### config.mk
export PLATFORM = asap7
export DESIGN_NAME = reg_share_arb
export DESIGN_NICKNAME = d
export VERILOG_FILES = /design/src/rtl/reg_share_arb_pkg.sv /design/src/rtl/reg_share_arb_pick.sv /design/src/rtl/reg_share_arb.sv
export SDC_FILE = /design/constraint.sdc
export NUM_CORES = 1
export LEC_CHECK = 0
export ABC_AREA = 1
export BUFFER_PORTS_ARGS = -buffer_cell BUFx2_ASAP7_75t_R
export CORE_MARGIN = 2.5
export CORE_UTILIZATION = 54
export CORNER = TC
export DETAILED_ROUTE_END_ITERATION = 6
export PLACE_DENSITY = 0.83
export SYNTH_ARGS = -nofsm -noshare
export SYNTH_HDL_FRONTEND = slang
export SYNTH_HIERARCHICAL = 1
export SYNTH_MINIMUM_KEEP_SIZE = 0
export SYNTH_SLANG_ARGS = --single-unit
### constraint.sdc
# times in ps, capacitances in fF
create_clock -name c -period 395 [get_ports c]
set_input_delay 19.75 -clock c [delete_from_list [all_inputs] [get_ports c]]
set_output_delay 19.75 -clock c [all_outputs]
set_load 1 [all_outputs]
### src/rtl/reg_share_arb_pkg.sv
// rtl/reg_share_arb_pkg.sv - shared types, defaults and index-width helper for reg_share_arb
package reg_share_arb_pkg;

  localparam int DEF_NREQ = 4;
  localparam int DEF_DW   = 8;
  localparam int HCNT_W   = 4;

  typedef enum logic [1:0] {
    ST_IDLE  = 2'd0,
    ST_GRANT = 2'd1,
    ST_HOLD  = 2'd2
  } state_t;

  // Width of a requester index; never below one bit so ports stay legal.
  function automatic int idx_w(input int n);
    return (n <= 2) ? 1 : $clog2(n);
  endfunction

endpackage

### src/rtl/reg_share_arb_pick.sv
// rtl/reg_share_arb_pick.sv - rr_pick: combinational round-robin winner selection
module rr_pick
  import reg_share_arb_pkg::*;
#(
  parameter int NREQ = DEF_NREQ,
  parameter int IW   = idx_w(DEF_NREQ)
) (
  input  logic [NREQ-1:0] req,
  input  logic [IW-1:0]   ptr,
  output logic [NREQ-1:0] win,
  output logic [IW-1:0]   idx,
  output logic            any
);

  int          j;
  logic [IW-1:0] jj;

  // Scan upward from ptr with wrap; the first requesting index wins.
  always_comb begin
    win = '0;
    idx = '0;
    any = 1'b0;
    j   = 0;
    jj  = '0;
    for (int k = 0; k < NREQ; k++) begin
      j  = (int'(ptr) + k) % NREQ;
      jj = j[IW-1:0];
      if (!any && req[jj]) begin
        any     = 1'b1;
        win[jj] = 1'b1;
        idx     = jj;
      end
    end
  end

endmodule

### src/rtl/reg_share_arb.sv
// rtl/reg_share_arb.sv - round-robin shared-register arbiter, falling-edge clocked; optional lock/hold via REG_SHARE_ARB_LOCK_EN
module reg_share_arb
  import reg_share_arb_pkg::*;
#(
  parameter int NREQ    = DEF_NREQ,
  parameter int DW      = DEF_DW,
  parameter int MAXHOLD = 4
) (
  input  logic                    c,
  input  logic                    rn,
  input  logic [NREQ-1:0]         req,
  input  logic [NREQ*DW-1:0]      wdata,
  input  logic [NREQ-1:0]         lock,
  output logic [NREQ-1:0]         gnt,
  output logic [idx_w(NREQ)-1:0]  owner,
  output logic [DW-1:0]           q,
  output logic                    qv
);

  localparam int IW = idx_w(NREQ);

  state_t          state_q, state_d;
  logic [IW-1:0]   ptr_q, ptr_d;
  logic [NREQ-1:0] gnt_d;
  logic [IW-1:0]   owner_d;
  logic [DW-1:0]   q_d;
  logic            qv_d;

  logic [NREQ-1:0] pick_win;
  logic [IW-1:0]   pick_idx;
  logic            pick_any;

  logic            hold_keep;
  logic            hold_enter;

  rr_pick #(
    .NREQ (NREQ),
    .IW   (IW)
  ) u_pick (
    .req  (req),
    .ptr  (ptr_q),
    .win  (pick_win),
    .idx  (pick_idx),
    .any  (pick_any)
  );

`ifdef REG_SHARE_ARB_LOCK_EN
  logic [HCNT_W-1:0] hcnt_q, hcnt_d;

  // Holder keeps the bus while it still requests, still locks and has budget left.
  assign hold_keep  = (state_q == ST_HOLD) && req[owner] && lock[owner] &&
                      (hcnt_q < HCNT_W'(MAXHOLD));
  assign hold_enter = pick_any && |(pick_win & lock);

  // Hold counter includes the grant edge that entered HOLD.
  always_comb begin
    hcnt_d = '0;
    if (hold_keep)       hcnt_d = hcnt_q + HCNT_W'(1);
    else if (hold_enter) hcnt_d = HCNT_W'(1);
  end

  // Hold counter register.
  always_ff @(negedge c or negedge rn) begin
    if (!rn) hcnt_q <= '0;
    else     hcnt_q <= hcnt_d;
  end
`else
  logic unused_cfg;

  assign hold_keep  = 1'b0;
  assign hold_enter = 1'b0;
  assign unused_cfg = ^lock ^ (MAXHOLD > 0) ^ (state_q == ST_HOLD);
`endif

  // State and registered outputs; reset is immediate, updates on the falling edge.
  always_ff @(negedge c or negedge rn) begin
    if (!rn) begin
      state_q <= ST_IDLE;
      ptr_q   <= '0;
      gnt     <= '0;
      owner   <= '0;
      q       <= '0;
      qv      <= 1'b0;
    end else begin
      state_q <= state_d;
      ptr_q   <= ptr_d;
      gnt     <= gnt_d;
      owner   <= owner_d;
      q       <= q_d;
      qv      <= qv_d;
    end
  end

  // Next state: stay in HOLD while allowed, otherwise arbitrate or go idle.
  always_comb begin
    state_d = ST_IDLE;
    if (hold_keep)     state_d = ST_HOLD;
    else if (pick_any) state_d = hold_enter ? ST_HOLD : ST_GRANT;
  end

  // Output/datapath next values; ptr already sits past the holder, so HOLD leaves it alone.
  always_comb begin
    gnt_d   = '0;
    owner_d = '0;
    q_d     = q;
    qv_d    = 1'b0;
    ptr_d   = ptr_q;
    if (hold_keep) begin
      gnt_d   = gnt;
      owner_d = owner;
      q_d     = wdata[int'(owner)*DW +: DW];
      qv_d    = 1'b1;
    end else if (pick_any) begin
      gnt_d   = pick_win;
      owner_d = pick_idx;
      q_d     = wdata[int'(pick_idx)*DW +: DW];
      qv_d    = 1'b1;
      ptr_d   = (pick_idx == IW'(NREQ-1)) ? '0 : pick_idx + IW'(1);
    end
  end

endmodule

==> summary.md, run 1 <==
| Metric | Value |
|---|---|
| Fin worst setup slack | `-20.3 ps` |
| Overall die width | `11.9 um` |
| CTS Root Cell | `BUFx2` |
| M4 routed wirelength | `approximately 59 um` |
| Status | `complete, but fails checks` |
| Total GRT Usage | `4.86%` |
| Ant. Diodes | `0` |
| DP Cell Count | `~340` |
| Final GP Congestion | `0.510` |
| # setup viols final | `9` |
| Wire per inst | `1.51 um` |
| Syn_area_per_cell | `0.127 sq um` |
| Syn Inst Count | `a little over 200` |
| Clk pin slew, worst setup/hold paths | `15 ps` |
| Synth Register Bits | `17` |
| CTS tree | `built` |
| CP startpoint kind | `input pin` |
| Worst Path Max Fanout | `6` |
| DRC viols | `0` |
| Post-Route WL | `545 um` |
| CTS buffer count | `3` |
| Skew final | `7.45 ps` |
| Register Area | `between 6 and 7 sq um` |
| Commonest non-fill, non-tap cell in the layout | `BUFx2` |
| Sequential share of the synthesized area | `24.8%` |
| Post-synthesis instance area | `26.0 sq um` |
| Max clock buf depth | `2` |
| Fin. Hold Viols | `0` |
| Area of the multi-input gates | `16.7 sq um` |
| Area grow syn2layout | `36.5%` |
| CTS H-tree depth | `1` |
| PortBufs | `52` |
| Hold_buf cts | `0` |
| TritonCTS Sinks | `17` |
| Failing checks | `setup timing` |
| DR pass1 iterations | `2` |
| Die ar. | `142 sq um` |
| Core Rows | `24` |
| WP data arrival | `256 ps` |
| Share of layout cells above drive strength 1 | `44.2%` |
| Setup TNS | `-114 ps` |
| Die span in y | `11.9 um` |
| Core area | `44.4 sq um` |
| Crit Path Category | `input pin to register` |
| Crit end category | `register` |
| Largest net degree at the start of global routing | `18` |
| Iter 0 DRT Violations | `27` |
| Starting Density | `58.4%` |
| WL M2 | `179 um` |
| Hold WC Path Type | `register to register` |
| Hold slack | `58.4 ps` |
| Pins Over Slew Limit | `0` |
| IO Count | `57` |
| Fill cells | `250` |
| M3 wire length | `approximately 260 um` |
| Slew headroom | `75.6%` |
| NumNets Final | `355` |
| GR Overflow Total | `0` |
| Max Cap Viol | `0` |
| Number of global-route vias before repair | `1,948` |
| Vias/cell | `5.38` |
| Synth warnings | `33` |
| Global-route wire length before repair | `between 800 and 900 um` |
| Unrepaired setup endpoints after global routing | `yes` |
| Remaining antenna violation count | `0` |
| Slew of the pin with the lowest slew margin | `between 70 and 80 ps` |
| DR vias | `between 1,500 and 2,000` |
| Required time worst endpoint | `236 ps` |
| Synth cell types | `31` |
| Post-DP HPWL | `467 um` |
| Most frequent cells in the layout | `BUFx2, INVx1, NAND2x1, NOR2x1, BUFx3` |
| Skew-Pair Late Insertion Delay | `61 ps` |
| Fin cells | `360` |
[area by class of cell]
| cell class | count | share of cell area (%) |
|---|---|---|
| Tie cell | 17 | 2.10 |
| Multi-Input combinational cell | 143 | 47.0 |
| Tap cell | 48 | 3.95 |
| Clock buffer | 3 | 0.617 |
| Clock inverter | 18 | 2.22 |
| Inverter | 34 | 5.68 |
| Timing Repair inverter | 1 | 0.165 |
| Sequential cell | 17 | 18.2 |
| Timing Repair Buffer | 79 | 20.1 |
[Yosys cell counts (all sizes together)]
cell       count  area (sq um)
AOI22          1         0.146
OR2            3         0.262
AO31           1         0.233
XOR2           1         0.175
AOI211         4         0.700
NAND2         35          3.59
NOR3           1         0.160
AO21           1        0.0875
TIEHI          1        0.0437
OR3            2         0.175
OAI21         12          1.40
AND3           1        0.0875
NAND3         13          2.08
BUF            8          1.60
AOI21         17          1.98
OA21           1         0.102
INV           35          1.74
AND2          17          1.63
DFFASRHQN     17          6.44
NOR2          32          3.15
XNOR2          1         0.175
[what timing repair did]
action / 4_1_cts / 5_1_grt
pin swaps: 18 / 7
setup endpoints to repair: 11 / 11
resized for setup: 20 / 2
cloned: 1 / 0
setup buffers: 3 / 1
[flip-flops by register name, indices dropped and copies added (netlist names)]
register,count
gnt,4
owner,2
ptr_q,2
q,8
qv,1
[cell families after synthesis]
kind of cell / count (synthesis) / synth area share, %
and+or+nand+nor: 104 / 42.9
xor gates and xnor gates: 2 / 1.35
other: 1 / 0.168
buffers and inverters: 43 / 12.9
DFF: 17 / 24.8
AOI/OAI and AO/OA: 37 / 17.9
[path summary, 6_finish.rpt]
check	start	end	slack, ps	depth (start not counted)
max	req[3]	q[7]$_DFFE_NN0P_	-20	12
min	ptr_q[0]$_DFFE_NN0P_	ptr_q[0]$_DFFE_NN0P_	58	1
max reg2reg	ptr_q[0]$_DFFE_NN0P_	q[7]$_DFFE_NN0P_	14	15
min reg2reg	ptr_q[0]$_DFFE_NN0P_	ptr_q[0]$_DFFE_NN0P_	58	1
max in group asynchronous	rn	q[5]$_DFFE_NN0P_	205	1
min in group asynchronous	rn	q[0]$_DFFE_NN0P_	163	1
[worst max-delay path, cell delays in order]
cell	delay (ps)
BUFx12f	15
INVx8	7
AOI21x1	14
NAND2x2	18
OAI21x1	23
OAI21x1	25
AOI21x1	18
NOR2x2	27
BUFx6f	26
NOR2x1	10
OR3x1	35
NAND2x2	14
[metal layers]
layer	track usage, %	part of all wire, %	up-vias
M5	2.54	8.1	0
M2	8.80	33	994
M4	2.83	11	31
M1	-	-	823
M6	0	0	0
M7	0	0	-
M3	9.58	48	89
[through the flow]
| stage | setup WS (ps) | utilization (%) | cell area [sq um] |
|---|---|---|---|
| CTS | -16.4 | 79.3 | 35.2 |
| detailed placement | -93.8 | 75.1 | 33.4 |
| finish | -20.3 | 79.8 | 35.4 |
| global placement | -90.1 | 75.1 | 33.4 |
| global route | -23.2 | 79.8 | 35.4 |
| floorplan | -65.2 | - | 27.6 |
Power of run 1 is left out: the tool's default activity adds up to more than one toggle a clock period on the data nets, which glitch-free logic cannot reach.
==> run 2, diff against run 1 <==
- CORE_UTILIZATION: 54 -> 53
- CTS_CLUSTER_SIZE: unset -> 25
- PLACE_DENSITY: 0.83 -> 0.82
- SYNTH_HIERARCHICAL: 1 -> unset
- SYNTH_MINIMUM_KEEP_SIZE: 0 -> unset
==> run 2 against run 1 <==
Against the previous run:
- clock skew down 2.8 ps
- routed wire length up 13%
- utilization up 2.6 points
- clock-buffer cell count unchanged
- sequential share of layout area up 0.94 points
- sequential cell count unchanged
- global-route usage up 0.36 points
- the flow still finishes with violations (setup timing)
==> summary.md, run 2 <==
| Metric | Value |
|---|---|
| Status | `complete, but fails checks` |
| Failing checks | `setup timing` |
| Hold_buf cts | `0 (unchanged)` |
| IO Count | `57 (unchanged)` |
| Crit path top cell by count | `AOI21x1` |
| Core Rows | `23 (-4.2%)` |
| Slowest CP cell | `BUFx3` |
| Worst path bufs/invs | `4 (+1)` |
| Die span in y | `11.7 um (-2.3%)` |
| TritonCTS Sinks | `17 (unchanged)` |
| CTS H-tree depth | `1 (unchanged)` |
| Post-DP HPWL | `470 um (+0.64%)` |
| Clk pin slew, worst setup/hold paths | `14 ps (about the same)` |
| Fin. Hold Viols | `0 (unchanged)` |
| Remaining antenna violation count | `0 (unchanged)` |
| Min-Delay Path Depth | `2 (+1)` |
| Worst Path Max Fanout | `5 (-1)` |
| Max clock buf depth | `2 (unchanged)` |
| Synth Register Bits | `17 (unchanged)` |
| Most common flop cell mapped by yosys | `DFFASRHQNx1` |
| Synth cell types | `26 (-16%)` |
| Skew final | `4.66 ps (-2.79 ps)` |
| DR pass1 iterations | `3 (+1)` |
| Total GRT Usage | `5.22% (+0.36 points)` |
| Crit end category | `register` |
| GR Overflow Total | `0 (unchanged)` |
| Ant. Diodes | `0 (unchanged)` |
| Unrepaired setup endpoints after global routing | `yes` |
| Synth warnings | `1 (-97%)` |
| CP delay by family, top | `simple AND/OR/NAND/NOR gates` |
| Vias/cell | `5.76 (+7.1%)` |
| Biggest register | `q` |
| Most frequent cells in the layout | `BUFx2, INVx1, AOI21x1, BUFx3, NAND2x1` |
| Fin cells | `347 (-3.6%)` |
| Post-synth top cells | `NAND2x1, AOI21x1, INVx1` |
| Crit-path cells | `BUFx12f, NAND2x2, INVx2, NOR2x1, NAND2x1, AOI21x1, BUFx3, NAND2x1, AOI21x1, BUFx3, NAND2x1, AOI21x1, NOR2x1, AOI21x1` |
| Pins Over Slew Limit | `0 (unchanged)` |
| Syn Inst Count | `189 (-7.4%)` |
| Overall die width | `11.7 um (-2.3%)` |
| Worst path depth | `14 (+2)` |
| Iter 0 DRT Violations | `19 (-30%)` |
| Syn_area_per_cell | `0.125 sq um (-2.2%)` |
| Fin worst setup slack | `-10.1 ps (+10.1 ps)` |
| Crit Path Category | `input pin to register` |
| CTS Root Cell | `BUFx2` |
| Area grow syn2layout | `43.2%` |
| Required time worst endpoint | `236 ps (about the same)` |
| Wire per inst | `1.78 um (+18%)` |
| Post-synth top area cell | `DFFASRHQNx1` |
| Share of layout cells above drive strength 1 | `42.5% (-1.7 points)` |
| Core area | `40.9 sq um (-7.9%)` |
| NumNets Final | `344 (-3.1%)` |
| Max Cap Viol | `0 (unchanged)` |
| Final GP Congestion | `0.481 (-5.7%)` |
| Starting Density | `57.5% (-0.91 points)` |
| Post-Route WL | `618 um (+13%)` |
| CP startpoint kind | `input pin` |
| Post-synth top area share | `27.4% (+2.6 points)` |
| Ys async rst share | `100% (unchanged)` |
| Slew headroom | `77.5% (+1.9 points)` |
| Hold WC Path Type | `register to register` |
| Max FFs per register | `8 (unchanged)` |
| Commonest non-fill, non-tap cell in the layout | `BUFx2` |
| DRC viols | `0 (unchanged)` |
| Fill cells | `185 (-26%)` |
| # setup viols final | `9 (unchanged)` |
| CP max stage delay | `29 ps (-5 ps)` |
| CTS buffer count | `3 (unchanged)` |
| DP Cell Count | `315 (-6.0%)` |
| CTS tree | `built` |
| Number of global-route vias before repair | `1,989 (+2.1%)` |
| WP data arrival | `246 ps (-10 ps)` |
| Skew-Pair Late Insertion Delay | `60 ps (about the same)` |
| Most common cell in the netlist | `NAND2x1` |
| Die ar. | `136 sq um (-4.5%)` |
| Top flop regs | `q x8, gnt x4` |
| Slew of the pin with the lowest slew margin | `72.0 ps (-5.99 ps)` |
| Sequential share of the synthesized area | `27.4% (+2.6 points)` |
| PortBufs | `52 (unchanged)` |
| Post-synthesis instance area | `23.5 sq um (-9.4%)` |
| Largest net degree at the start of global routing | `18 (unchanged)` |
| Global-route wire length before repair | `926 um (+4.5%)` |
| Cell depth of the worst flop-to-flop path | `12 (-3)` |
| Synth top area cells | `DFFASRHQNx1, AOI21x1, NAND2x1, AND3x1, NOR2x1` |
| DR vias | `2,000 (+3.3%)` |
run 2: worst register-to-register path: cells and delay by family, from the launching register on:
family | cells | stage delay (ps)
and+or+nand+nor | 3 | 40
AOI/OAI and AO/OA | 5 | 94
xor gates and xnor gates | 1 | 63
buffers and inverters | 3 | 92
DFF | 1 | 61
run 2: timing repair:
item,CTS,global route
setup buffers,7,2
setup endpoints to repair,9,10
pin swaps,17,19
gates resized for setup,24,11
cloned,4,0
run 2: cell type report:
class	count	area [sq um]	area share (%)
inverter	26	1.31	3.89
sequential	17	6.44	19.1
tap	46	1.34	3.98
multi-input combinational	135	14.9	44.3
tie	17	0.744	2.21
clock inverter	18	0.816	2.42
timing repair buffer	85	7.90	23.4
clock buffer	3	0.219	0.649
run 2: logic make-up (layout without fill, tap and decap cells):
kind of cell	Yosys count	count (layout)	synth area share [%]
AO/OA/AOI/OAI	42	42	20.6
buffers and inverters	37	132	13.1
XOR/XNOR	2	2	1.36
flip-flops	17	17	27.4
AND/OR/NAND/NOR	90	91	37.4
other	1	17	0.186
run 2: metal layers:
| metal | share of wire [%] | track usage, % | vias up | routed length (um) |
|---|---|---|---|---|
| M2 | 34 | 10.3 | 1030 | 208 |
| M6 | 0 | 0 | 0 | 0 |
| M4 | 12 | 2.76 | 33 | 77 |
| M5 | 6.6 | 2.70 | 0 | 41 |
| M3 | 47 | 9.84 | 133 | 290 |
| M7 | 0 | 0 | - | 0 |
| M1 | - | - | 804 | - |
run 2: final timing paths:
path | start | end | slack, ps
min reg2reg | q[4]$_DFFE_NN0P_ | q[4]$_DFFE_NN0P_ | 79
min | q[4]$_DFFE_NN0P_ | q[4]$_DFFE_NN0P_ | 79
max reg2reg | ptr_q[0]$_DFFE_NN0P_ | q[6]$_DFFE_NN0P_ | 24
min in group asynchronous | rn | q[3]$_DFFE_NN0P_ | 162
max | req[0] | q[6]$_DFFE_NN0P_ | -10
max in group asynchronous | rn | gnt[2]$_DFF_NN0_ | 209
run 2: through the flow:
stage | setup TNS, ps | setup slack, ps | instance area (sq um) | hold WS [ps] | util, %
floorplan | -299 | -34.8 | 24.6 | 75.5 | -
CTS | -9.00 | -3.09 | 33.0 | 78.2 | 80.5
global placement | -945 | -75.5 | 30.1 | 77.6 | 73.6
finish | -53.6 | -10.1 | 33.7 | 78.7 | 82.4
global route | -98.1 | -13.8 | 33.7 | 80.6 | 82.4
detailed placement | -973 | -78.1 | 30.1 | 77.8 | 73.6
Power of run 2 is left out for the same reason.
